--- src/rtl/fetch_stage.sv ---
// IF stage of the 5-stage MIPS32 pipeline: PC register, instruction-memory
// word addressing and the IF/ID pipeline register with stall/flush control.
`timescale 1ns/1ps
module fetch_stage #(
    parameter int unsigned           DATA_WIDTH = 32,
    parameter int unsigned           ADDR_WIDTH = 6,
    parameter logic [DATA_WIDTH-1:0] RESET_PC   = '0
) (
    input  logic                  clk,
    input  logic                  rst_n,
    input  logic                  stall,
    input  logic                  flush,
    input  logic [DATA_WIDTH-1:0] redirect_pc,
    output logic [ADDR_WIDTH-1:0] instr_addr,
    input  logic [DATA_WIDTH-1:0] instr,
    output logic [DATA_WIDTH-1:0] pc,
    output logic [DATA_WIDTH-1:0] if_id_instr,
    output logic [DATA_WIDTH-1:0] if_id_pc4,
    output logic                  if_id_valid
);

    localparam logic [DATA_WIDTH-1:0] ALIGN_MASK = ~DATA_WIDTH'(3);
    localparam logic [DATA_WIDTH-1:0] PC_STEP    = DATA_WIDTH'(4);

    typedef struct packed {
        logic                  valid;
        logic [DATA_WIDTH-1:0] instr;
        logic [DATA_WIDTH-1:0] pc4;
    } if_id_t;

    logic [DATA_WIDTH-1:0] pc_q;
    logic [DATA_WIDTH-1:0] pc_d;
    logic [DATA_WIDTH-1:0] pc_plus4;
    if_id_t                if_id_q;
    if_id_t                if_id_d;

    // Sequential PC increment wraps naturally at 2^DATA_WIDTH.
    assign pc_plus4 = pc_q + PC_STEP;

    // Next-state selection: flush beats stall, stall freezes everything.
    always_comb begin
        pc_d    = pc_q;
        if_id_d = if_id_q;
        if (flush) begin
            pc_d    = redirect_pc & ALIGN_MASK;
            if_id_d = '0;
        end else if (!stall) begin
            pc_d          = pc_plus4;
            if_id_d.valid = 1'b1;
            if_id_d.instr = instr;
            if_id_d.pc4   = pc_plus4;
        end
    end

    always_ff @(posedge clk or negedge rst_n) begin
        if (!rst_n) begin
            pc_q    <= RESET_PC & ALIGN_MASK;
            if_id_q <= '0;
        end else begin
            pc_q    <= pc_d;
            if_id_q <= if_id_d;
        end
    end

    // Memory index drops the byte offset and any PC bits above the array.
    assign instr_addr  = pc_q[ADDR_WIDTH+1:2];
    assign pc          = pc_q;
    assign if_id_instr = if_id_q.instr;
    assign if_id_pc4   = if_id_q.pc4;
    assign if_id_valid = if_id_q.valid;

endmodule

--- config.mk ---
export PLATFORM = ihp-sg13g2
export DESIGN_NAME = fetch_stage
export DESIGN_NICKNAME = d
export VERILOG_FILES = /design/src/rtl/fetch_stage.sv
export SDC_FILE = /design/constraint.sdc
export NUM_CORES = 1
export LEC_CHECK = 0
export ABC_AREA = 1
export BUFFER_PORTS_ARGS = -buffer_cell sg13g2_buf_2
export CORE_ASPECT_RATIO = 0.8
export CORE_MARGIN = 20
export CORE_UTILIZATION = 50
export DETAILED_ROUTE_END_ITERATION = 7
export GPL_TIMING_DRIVEN = 0
export PLACE_DENSITY = 0.84
export SYNTH_ARGS = -nofsm -noshare
export SYNTH_HDL_FRONTEND = slang
export SYNTH_SLANG_ARGS = --single-unit
--- constraint.sdc ---
create_clock -name clk -period 2.5 [get_ports clk]
set_input_delay 0.125 -clock clk [delete_from_list [all_inputs] [get_ports clk]]
set_output_delay 0.125 -clock clk [all_outputs]
set_load 0.01 [all_outputs]
; ---- Word level (Yosys, flattened, before mapping)
; Index checks and enable logic that the tools add are counted.
[op_classes]
n_mux = 4
n_eq_ne = 1
addsub = 1
[ops]
columns = op, n
row1 = 65-bit two-way mux, 2
row2 = 32-bit two-way mux, 2
row3 = "32-bit by 3-bit adder with 32-bit output, second input constant", 1
row4 = "2-bit by 1-bit inequality test with 1-bit output, second input constant", 1
[word_totals]
ff_bits = 97
wordCells = 10

; ---- Logic depth before layout (Yosys ltp)
; Gate-level depths: netlist of the first run.
[depth]
ltp_word = 3
ltp_mapped = 14

; ---- Worst setup path after synthesis of the first run
; No wires, ideal clock.
[synth_path]
kind = register to register
from = register pc_q[2], in the netlist pc[2]
to = register pc_q[29], in the netlist pc[29]
arrival_ns = 1.876
n_path_buf = 0
period_less_slack_ns = 1.994
stages_incl_launch_ff = 15
slack_ns = 0.506
cell_sequence = dfrbpq_1 -> nand2_2 -> nor3_2 -> nand4_1 -> nor3_2 -> nand4_1 -> nor3_2 -> nand4_1 -> nor3_2 -> nand4_1 -> nor3_2 -> nand2_1 -> nand2_1 -> nand3_1 -> nand2_1
[synth_between]
elab_chain_len = 3
[synth_lines]
columns = element, line_no
row1 = "start, declared", 31  ; logic [DATA_WIDTH-1:0] pc_q;
row2 = "start signal, assigned", 57  ; pc_q <= RESET_PC & ALIGN_MASK;
row3 = "start signal, assigned", 60  ; pc_q <= pc_d;
row4 = 32-bit by 3-bit adder with 32-bit output, 38  ; assign pc_plus4 = pc_q + PC_STEP;
row5 = 32-bit two-way mux, 47  ; end else if (!stall) begin
row6 = 32-bit two-way mux, 44  ; if (flush) begin
; No other way between the ends. The select of a mux whose other input is x is not followed.
; A chain may end at the register's enable or synchronous reset.

; ---- Worst setup path after layout of the first run
[layout_path]
from = register pc_q[2], in the netlist pc[2]
to = register if_id_q (netlist bit if_id_pc4[31])
[layout_between]
elab_chain_len = 3
[layout_lines]
columns = element, line_no
row1 = 32-bit by 3-bit adder with 32-bit output, 38
row2 = 65-bit two-way mux, 47
row3 = 65-bit two-way mux, 44
row4 = "end signal, assigned", 61  ; if_id_q <= if_id_d;
row5 = "end, declared", 34  ; if_id_t if_id_q;
; No other way between the ends. The select of a mux whose other input is x is not followed.

==> results of run 1 <==
-- state kept, by name, indices dropped and copies added (netlist names) --
| name | cells |
|---|---|
| if_id_instr | 32 |
| pc | 30 |
| if_id_valid | 1 |
| if_id_pc4 | 31 |
-- layout make-up --
cell class / count / share of cell area [%]
clock buffer: 17 / 3.587
multi-input combinational: 281 / 21.62
inverter: 93 / 4.634
sequential: 94 / 42.15
clock inverter: 2 / 0.09965
buffer: 30 / 2.143
tie: 2 / 0.1329
timing repair buffer: 269 / 25.63
-- synthesized netlist by cell type, drive strengths merged (2+ instances only) --
cell type / count
a22oi: 3
buf: 30
dfrbpq: 94
inv: 93
nand2: 126
nand2b: 10
nand3: 60
nand4: 4
nor2: 10
nor2b: 2
nor3: 6
o21ai: 59
-- power groups by stage --
stage | logic, mW | registers [mW] | clock network (mW)
6_report | 0.410 | 2.21 | 0.848
5_1_grt | 0.448 | 2.22 | 0.907
4_1_cts | 0.407 | 2.21 | 0.863
3_5_place_dp | 0.348 | 2.23 | 0
3_3_place_gp | 0.321 | 2.23 | 0
2_1_floorplan | 0.122 | 2.24 | 0
-- worst paths after layout --
kind                                                  end  slack [ns]  cells past startpoint
worst max-delay path            if_id_pc4[31]$_DFFE_PN0P_        0.13                     16
worst min-delay path                    pc[7]$_DFFE_PN0P_        0.02                      3
worst max register to register  if_id_pc4[31]$_DFFE_PN0P_        0.13                     16
worst min register to register   if_id_pc4[1]$_DFFE_PN0P_        0.29                      1
max in group asynchronous              pc[10]$_DFFE_PN0P_        1.58                      5
min in group asynchronous       if_id_pc4[14]$_DFFE_PN0P_        0.35                      3
-- metrics by stage --
stage / instances / worst slack [ns]
floorplan: 500 / 0.5057
global placement: 665 / 0.1331
detailed placement: 703 / 0.007305
CTS: 783 / 0.1008
global route: 788 / 0.006692
finish: 788 / 0.1275
-- routing by layer --
layer | vias up | wire length, um
Metal5 | - | 0
Metal4 | 0 | 817
Metal3 | 135 | 8598
Metal2 | 1993 | 11730
Metal1 | 2198 | -
-- kinds of logic (layout without fill, tap and decap cells) --
group                  Yosys count  in the layout
AND/OR/NAND/NOR                218            218
buffers and inverters          123            411
flip-flops                      94             94
AO/OA/AOI/OAI                   63             63
other                            1              2
-- timing repair --
action	4_1_cts	5_1_grt
endpoints found under the setup margin	1	14
pin swaps	1	0
hold buffers	59	1
endpoints found under the hold margin	59	1
setup buffers	2	4
-- worst min-delay path: stages --
cell	delay [ns]
buf_2	0.06
nand2_1	0.04
nand3_1	0.08
==> flow_summary_export.csv, run 1 <==
group,metric,value,unit
status,outcome,"finished with violations",
status,violations,"max-fanout violations",
finish,final_cell_mix,"buf_2 (167), nand2_1 (125), inv_1 (95), dfrbpq_1 (94), buf_1 (71)",
global_routing,grt_pass1_wl,30900,um
floorplan,fp.dieH,151.1,um
timing,finClkSkew,0.006242,ns
finish,seq_area,4605,um2
drt,drt.antenna.violating_nets,0,
finish,drive_above_1_share,24.37,%
finish,final_area,10920,um2
global_routing,grt.overflow.total,0,
yosys,synthTopCellsByArea,"dfrbpq_1 (60%), nand2_1 (12%), nand3_1 (7.1%), o21ai_1 (6.9%), inv_1 (6.6%)",
global_routing,gr-max-usage-layer,"Metal2",
yosys,synth_ff_type,"dfrbpq_1",
worst_setup_path,max_stage_delay,0.25,ns
cts,cts_sinks,94,
finish,final_common_cell,"buf_2",
floorplan,start_util,52.73,%
drt,via_count,4326,
global_routing,grt_max_degree,17,
cts,cts_root_buffer,"buf_4",
yosys,synth_compound_area_share,7.525,%
pwr,p_seq_share,63.8,%
timing,finalSetupViolCount,0,
global_routing,grt_pass1_vias,4364,
timing,maxSlewViolCount,0,
yosys,syn_inst,499,
cts,cts_resized,0,
worst_setup_path,critPathRequiredTime,2.71,ns
pwr,p_comb_share,11.8,%
timing,grt_setup_unrepaired,"no",
cts,cts_tree,"built",
pwr,p_sw_share,18.11,%
cts,worst_setup_hold_path_clk_slew,0.04,ns
yosys,synth_comb_area_leader,"simple AND/OR/NAND/NOR gates",
worst_setup_path,cp-end-kind,"flip-flop",
yosys,synth_area,7715,um2
cts,insertion_delay,0.33,ns
cts,htreeDepth,4,
yosys,synth_largest_area_cell,"dfrbpq_1",
worst_setup_path,crit_fanout,5,
placement,dp_hpwl,15870,um
pwr,peakVddDrop,3.736,mV
global_routing,use_metal4,0.1894,%
worst_setup_path,startpoint,"pc[2]$_DFFE_PN0P_",
worst_setup_path,reg2reg_from,"pc[2]$_DFFE_PN0P_",
timing,hold_ws,0.01921,ns
pwr,p_per_area,317.7,nW/um2
global_routing,grtUsageTotal,10.30,%
placement,numPortBuffers,165,
pwr,pwr-share-clk,24.4,%
floorplan,coreArea,14630,um2
worst_setup_path,cpMostUsedCell,"nor3_2",
timing,hold_viol,0,
yosys,synthSimpleGateAreaFrac,23.10,%
drt,drt-initial-drc-count,301,
finish,nets,856,
finish,area_growth,41.60,%
timing,post-route-period-util,94.90,%
cts,ctsLongestPathBuffers,2,
timing,timing.final.crit_period,2.373,ns
worst_setup_path,cp_num_buf_inv,2,
finish,antenna_cells,0,
min_path,hold_path_class,"in2reg",
pwr,p_leak,314.7,nW
floorplan,die_w,178.9,um
drt,routedWlPerCell,26.83,um
cts,cts-buffers-inserted,17,
run,max_cap_viol_count,0,
timing,relSlewSlack,90.30,%
worst_setup_path,critPathKind,"reg2reg",
pwr,p_switching,628.7,uW
global_routing,antenna_found_initial,0,
worst_setup_path,worstPathCellList,"nand2_2 > nor3_2 > nand4_1 > nor3_2 > nand4_1 > buf_2 > nor3_2 > nand4_1 > buf_2 > nor3_2 > nand4_1 > nor3_2 > nand2_1 > nand2_1 > nand3_1 > nand2_1",
worst_setup_path,start_kind,"flip-flop",
yosys,seq_area_frac_synth,59.69,%
drt,vias_per_cell,5.490,
timing,drv_fanout,1,
timing,tns,0,ns
global_routing,globalRoutemetal2Util,27.55,%
finish,final_util,74.67,%
finish,fillers,657,
worst_setup_path,critical-path-slowest-cell,"dfrbpq_1",
drt,drc,0,
yosys,yosys_warnings,1,
floorplan,num_tap_cells,0,
pwr,finalPower,3.471,mW
worst_setup_path,cpLargestDelayFamily,"simple AND/OR/NAND/NOR gates",
timing,worst-slew-pin-transition,0.2432,ns
finish,multi_input_area,2362,um2
yosys,avgSynthCellArea,15.46,um2
pwr,p_int,2.842,mW
floorplan,ios,171,
yosys,ys_seq_elements,94,
timing,timing.fmax,0.4215,GHz
yosys,synth_mux_area_share,0,%
yosys,synth-xor-area-share,0,%
floorplan,die-area,27030,um2
drt,first_pass_iters,4,
floorplan,num_rows,28,
global_routing,grt_use_metal3,15.07,%
yosys,yosysTopAreaCellShare,59.69,%
placement,dpl_cell_area,9495,um2
placement,gp_congestion,0.5527,
drt,routed_wl,21140,um
min_path,min-delay-start,"redirect_pc[7]",
worst_setup_path,worstPathArrival,2.58,ns
yosys,yosysUniqueCellTypes,18,
Power figures use the tool's default switching activity.
==> run 2: changes to the inputs <==
--- a/config.mk
+++ b/config.mk
@@ -6,12 +6,13 @@
 export NUM_CORES = 1
 export LEC_CHECK = 0
 export ABC_AREA = 1
-export BUFFER_PORTS_ARGS = -buffer_cell sg13g2_buf_2
+export BUFFER_PORTS_ARGS = -buffer_cell sg13g2_buf_4
 export CORE_ASPECT_RATIO = 0.8
 export CORE_MARGIN = 20
 export CORE_UTILIZATION = 50
 export DETAILED_ROUTE_END_ITERATION = 7
 export GPL_TIMING_DRIVEN = 0
+export MAX_ROUTING_LAYER = Metal4
 export PLACE_DENSITY = 0.84
 export SYNTH_ARGS = -nofsm -noshare
 export SYNTH_HDL_FRONTEND = slang
==> flow_summary_export.csv, run 2 (synthesized netlist as in run 1, its figures left out) <==
group,metric,value,unit
worst_setup_path,crit_fanout,5,
min_path,hold_path_class,"in2reg",
pwr,p_per_area,302.5,nW/um2
timing,drv_fanout,1,
timing,timing.final.crit_period,2.347,ns
timing,maxSlewViolCount,0,
timing,worst-slew-pin-transition,0.2452,ns
finish,antenna_cells,0,
run,max_cap_viol_count,0,
worst_setup_path,critical-path-slowest-cell,"dfrbpq_1",
worst_setup_path,worstPathCellList,"nand2_2 > nor3_2 > nand4_1 > buf_2 > nor3_2 > nand4_1 > buf_4 > nor3_2 > nand4_1 > buf_2 > nor3_2 > nand4_1 > nor3_2 > nand2_1 > nand2_1 > nand3_1 > nand2_1",
timing,hold_viol,0,
drt,routedWlPerCell,27.25,um
worst_setup_path,critPathKind,"reg2reg",
timing,finalSetupViolCount,0,
drt,via_count,4393,
finish,largest_reg_flops,32,
cts,cts_resized,0,
placement,dp_hpwl,16320,um
worst_setup_path,cpLargestDelayFamily,"simple AND/OR/NAND/NOR gates",
worst_setup_path,critPathRequiredTime,2.71,ns
worst_setup_path,cp-end-kind,"flip-flop",
timing,relSlewSlack,90.22,%
pwr,peakVddDrop,4.851,mV
finish,final_common_cell,"buf_4",
floorplan,start_util,52.73,%
cts,ctsLongestPathBuffers,2,
worst_setup_path,worstPathArrival,2.56,ns
placement,gp_congestion,0.6883,
placement,numPortBuffers,165,
drt,first_pass_iters,4,
timing,finClkSkew,0.005779,ns
global_routing,grt_max_degree,17,
floorplan,die-area,27030,um2
cts,htreeDepth,4,
floorplan,ios,171,
cts,insertion_delay,0.33,ns
floorplan,coreArea,14630,um2
cts,worst_setup_hold_path_clk_slew,0.04,ns
timing,timing.fmax,0.4261,GHz
global_routing,grt.overflow.total,0,
floorplan,fp.dieH,151.1,um
finish,final_util,80.15,%
finish,area_growth,52.00,%
cts,cts-buffers-inserted,17,
worst_setup_path,cp_num_buf_inv,3,
status,violations,"max-fanout violations",
global_routing,grt_pass1_wl,31280,um
pwr,p_leak,302.4,nW
finish,drive_above_1_share,24.74,%
finish,final_cell_mix,"buf_4 (167), nand2_1 (125), inv_1 (95), dfrbpq_1 (94), buf_1 (67)",
worst_setup_path,start_kind,"flip-flop",
timing,worst_slack,0.1533,ns
drt,drt-initial-drc-count,238,
placement,pre_cts_slack,-0.03102,ns
floorplan,num_tap_cells,0,
global_routing,grtUsageTotal,14.52,%
worst_setup_path,max_stage_delay,0.26,ns
pwr,finalPower,3.547,mW
cts,cts_root_buffer,"buf_4",
drt,drc,0,
min_path,min_delay_path_depth,3,
worst_setup_path,r2r_cells,17,
drt,drt.antenna.violating_nets,0,
drt,routed_wl,21260,um
floorplan,num_rows,28,
cts,cts_sinks,94,
global_routing,antenna_found_initial,0,
timing,hold_ws,0.01103,ns
worst_setup_path,critical_path_cell_count,17,
floorplan,die_w,178.9,um
status,outcome,"finished with violations",
global_routing,grt_pass1_vias,4376,
timing,post-route-period-util,93.87,%
drt,vias_per_cell,5.632,
worst_setup_path,cpMostUsedCell,"nor3_2",
cts,cts_tree,"built",
finish,nets,848,
run 2: cell count changes in the layout (fill, tap and decap cells not counted), sizes merged:
| cell | delta |
|---|---|
| dlygate4sd3 | -5 |
| buf | -3 |
run 2: cell type report:
class / instances / area [um2]
flip-flops and latches: 94 / 4605
plain buffers: 30 / 234.1
multi-input cells: 281 / 2362
fillers: 539 / 2905
clock buffers: 17 / 391.9
repair buffers: 261 / 3602
clock inverters: 2 / 10.89
tie cells: 2 / 14.52
inverters: 93 / 506.2
run 2: worst paths after layout:
path	to	startpoint	slack [ns]
worst max-delay path	if_id_pc4[31]$_DFFE_PN0P_	pc[2]$_DFFE_PN0P_	0.15
worst min-delay path	pc[17]$_DFFE_PN0P_	redirect_pc[17]	0.01
worst max register to register	if_id_pc4[31]$_DFFE_PN0P_	pc[2]$_DFFE_PN0P_	0.15
worst min register to register	if_id_pc4[29]$_DFFE_PN0P_	if_id_pc4[29]$_DFFE_PN0P_	0.30
max in group asynchronous	if_id_pc4[11]$_DFFE_PN0P_	rst_n	1.83
min in group asynchronous	pc[27]$_DFFE_PN0P_	rst_n	0.17
run 2: per-stage QoR:
stage / TNS, ns / instance area (um2) / instances
after floorplan: 0 / 7722 / 500
after global placement: 0 / 10120 / 665
after detailed placement: -0.07540 / 10380 / 701
after CTS: 0 / 11680 / 776
after global routing: -0.001617 / 11730 / 780
final: 0 / 11730 / 780
run 2: tightest hold or removal path, stage by stage:
cell and delay [ns]:
buf_4 0.06, nand2_1 0.04, nand3_1 0.08
run 2: what timing repair did:
action	in CTS	in global routing
setup endpoints to repair	9	16
setup buffers	2	3
hold buffers	54	1
endpoints found under the hold margin	54	1
pin swaps	1	1
run 2: report_power, final:
part | switching [mW] | internal [mW]
Sequential | 0.0600 | 2.16
Clock | 0.365 | 0.485
Combinational | 0.213 | 0.267
Total | 0.638 | 2.91
run 2: routing by layer:
| metal | GRT usage (%) | vias to the layer above | wire (um) | share of wire, % |
|---|---|---|---|---|
| Metal5 | - | - | 0 | 0 |
| Metal4 | 0.1033 | 0 | 805 | 3.8 |
| Metal3 | 14.94 | 157 | 8816 | 41 |
| Metal2 | 28.40 | 2048 | 11630 | 55 |
| Metal1 | - | 2188 | - | - |
==> run 3: changes to the inputs <==
==> constraint.sdc (replaced) <==
create_clock -name clk -period 2.5 [get_ports clk]
set_input_delay 0.5 -clock clk [delete_from_list [all_inputs] [get_ports clk]]
set_output_delay 0.5 -clock clk [all_outputs]
set_load 0.01 [all_outputs]
==> flow_summary_export.csv, run 3 (synthesized netlist as in run 1, its figures left out) <==
group,metric,value,unit
status,outcome,"finished with violations",
status,violations,"max-fanout violations",
worst_setup_path,worstPathArrival,2.53,ns
finish,nets,793,
pwr,peakVddDrop,8.764,mV
drt,first_pass_iters,4,
floorplan,num_tap_cells,0,
timing,hold_viol,0,
timing,finClkSkew,0.004829,ns
worst_setup_path,max_stage_delay,0.25,ns
worst_setup_path,cp-end-kind,"flip-flop",
placement,place_inst,701,
global_routing,grt.overflow.total,0,
timing,post-route-period-util,92.54,%
finish,antenna_cells,0,
worst_setup_path,cpMostUsedCell,"nor3_2",
cts,worst_setup_hold_path_clk_slew,0.03,ns
worst_setup_path,worstPathCellList,"nand2_2 > nor3_2 > nand4_1 > buf_2 > nor3_2 > nand4_1 > buf_4 > nor3_2 > nand4_1 > buf_2 > nor3_2 > nand4_1 > nor3_2 > nand2_1 > nand2_1 > nand3_1 > nand2_1",
min_path,hold_path_class,"reg2reg",
pwr,p_per_area,321.7,nW/um2
drt,drt.antenna.violating_nets,0,
worst_setup_path,reg2reg_slack,0.19,ns
worst_setup_path,worstReg2RegEnd,"if_id_pc4[31]$_DFFE_PN0P_",
finish,fillers,644,
cts,cts_root_buffer,"buf_4",
timing,maxSlewViolCount,0,
finish,layout.cells.non_filler,725,
global_routing,grt_max_degree,17,
finish,final_cell_mix,"buf_4 (167), nand2_1 (125), inv_1 (95), dfrbpq_1 (94), buf_1 (67)",
drt,via_count,4073,
worst_setup_path,cp-endpoint,"if_id_pc4[31]$_DFFE_PN0P_",
worst_setup_path,start_kind,"flip-flop",
finish,area_growth,40.36,%
drt,routed_wl,19760,um
drt,routedWlPerCell,27.25,um
finish,final_util,74.01,%
floorplan,ios,171,
run,max_cap_viol_count,0,
worst_setup_path,reg2reg_from,"pc[2]$_DFFE_PN0P_",
worst_setup_path,critPathRequiredTime,2.71,ns
floorplan,die-area,27030,um2
timing,finalSetupViolCount,0,
worst_setup_path,critical-path-slowest-cell,"dfrbpq_1",
cts,cts_tree,"built",
timing,relSlewSlack,90.04,%
cts,ctsLongestPathBuffers,2,
drt,vias_per_cell,5.618,
placement,pre_cts_slack,-0.03102,ns
global_routing,grt_pass1_vias,4116,
cts,cts_sinks,94,
floorplan,fp.dieH,151.1,um
floorplan,start_util,52.73,%
timing,drv_fanout,1,
placement,gp_congestion,0.6883,
worst_setup_path,startpoint,"pc[2]$_DFFE_PN0P_",
drt,drc,0,
finish,drive_above_1_share,26.62,%
cts,cts-buffers-inserted,17,
global_routing,grtUsageTotal,13.52,%
pwr,finalPower,3.484,mW
worst_setup_path,crit_fanout,5,
floorplan,die_w,178.9,um
floorplan,coreArea,14630,um2
global_routing,antenna_found_initial,0,
timing,hold_ws,0.2973,ns
timing,timing.fmax,0.4322,GHz
global_routing,grt_pass1_wl,29040,um
drt,drt-initial-drc-count,259,
pwr,p_leak,327.9,nW
finish,largest_reg_flops,32,
worst_setup_path,r2r_cells,17,
worst_setup_path,critPathKind,"reg2reg",
cts,insertion_delay,0.33,ns
finish,final_common_cell,"buf_4",
timing,worst-slew-pin-transition,0.2497,ns
timing,timing.final.crit_period,2.314,ns
placement,numPortBuffers,165,
timing,worst_slack,0.1865,ns
floorplan,num_rows,28,
placement,dp_hpwl,16320,um
cts,htreeDepth,4,
cts,cts_hold_buf,0,
## run 3: cell count changes in the layout (fill, tap and decap cells not counted)
cell | before | now
dlygate4sd3_1 | 55 | 0
## run 3: report_power, final
group	internal (mW)	switching, mW	total (mW)
Clock	0.485	0.365	0.850
Sequential	2.16	0.0587	2.22
Combinational	0.221	0.197	0.418
## run 3: how the worst min path moves through the flow
| stage | start | endpoint | slack (ns) | depth (start not counted) |
|---|---|---|---|---|
| floorplan | if_id_pc4[1]$_DFFE_PN0P_ | if_id_pc4[1]$_DFFE_PN0P_ | 0.29 | 1 |
| global placement | if_id_pc4[1]$_DFFE_PN0P_ | if_id_pc4[1]$_DFFE_PN0P_ | 0.29 | 1 |
| detailed placement | if_id_pc4[1]$_DFFE_PN0P_ | if_id_pc4[1]$_DFFE_PN0P_ | 0.28 | 1 |
| CTS | if_id_pc4[1]$_DFFE_PN0P_ | if_id_pc4[1]$_DFFE_PN0P_ | 0.30 | 1 |
| global route | instr[5] | if_id_instr[5]$_DFFE_PN0P_ | 0.30 | 3 |
| finish | if_id_pc4[1]$_DFFE_PN0P_ | if_id_pc4[1]$_DFFE_PN0P_ | 0.30 | 1 |
## run 3: through the flow
step,setup TNS (ns),cell area (um2)
4_1_cts,0,10800
5_1_grt,-0.0003495,10830
3_3_place_gp,0,10120
3_5_place_dp,-0.07540,10380
6_report,0,10830
2_1_floorplan,0,7722
## run 3: repair_timing
action / CTS / global route
setup buffers: 2 / 3
resized for setup: 0 / 0
cloned: 0 / 0
endpoints found under the setup margin: 9 / 16
pin swaps: 1 / 1
## run 3: final cells by class
cell class | count | area (um2) | share of cell area (%)
plain buffers | 30 | 234.1 | 2.162
clock buffers | 17 | 391.9 | 3.619
clock inverters | 2 | 10.89 | 0.1005
inverters | 93 | 506.2 | 4.675
multi-input cells | 281 | 2362 | 21.82
flip-flops and latches | 94 | 4605 | 42.53
tie cells | 2 | 14.52 | 0.1340
repair buffers | 206 | 2703 | 24.97
## run 3: worst max-delay path, delay by kind of cell (launching register included)
kind	cells	cell delay (ns)
flops	1	0.25
simple gates	14	1.60
buf+inv	3	0.35
## run 3: routing by layer
metal | up-vias | wire length [um] | share of wire [%] | global-route usage, %
Metal5 | - | 0 | 0 | -
Metal4 | 0 | 648 | 3.3 | 0
Metal3 | 104 | 8600 | 44 | 14.69
Metal2 | 1892 | 10510 | 53 | 25.49
Metal1 | 2077 | - | - | -
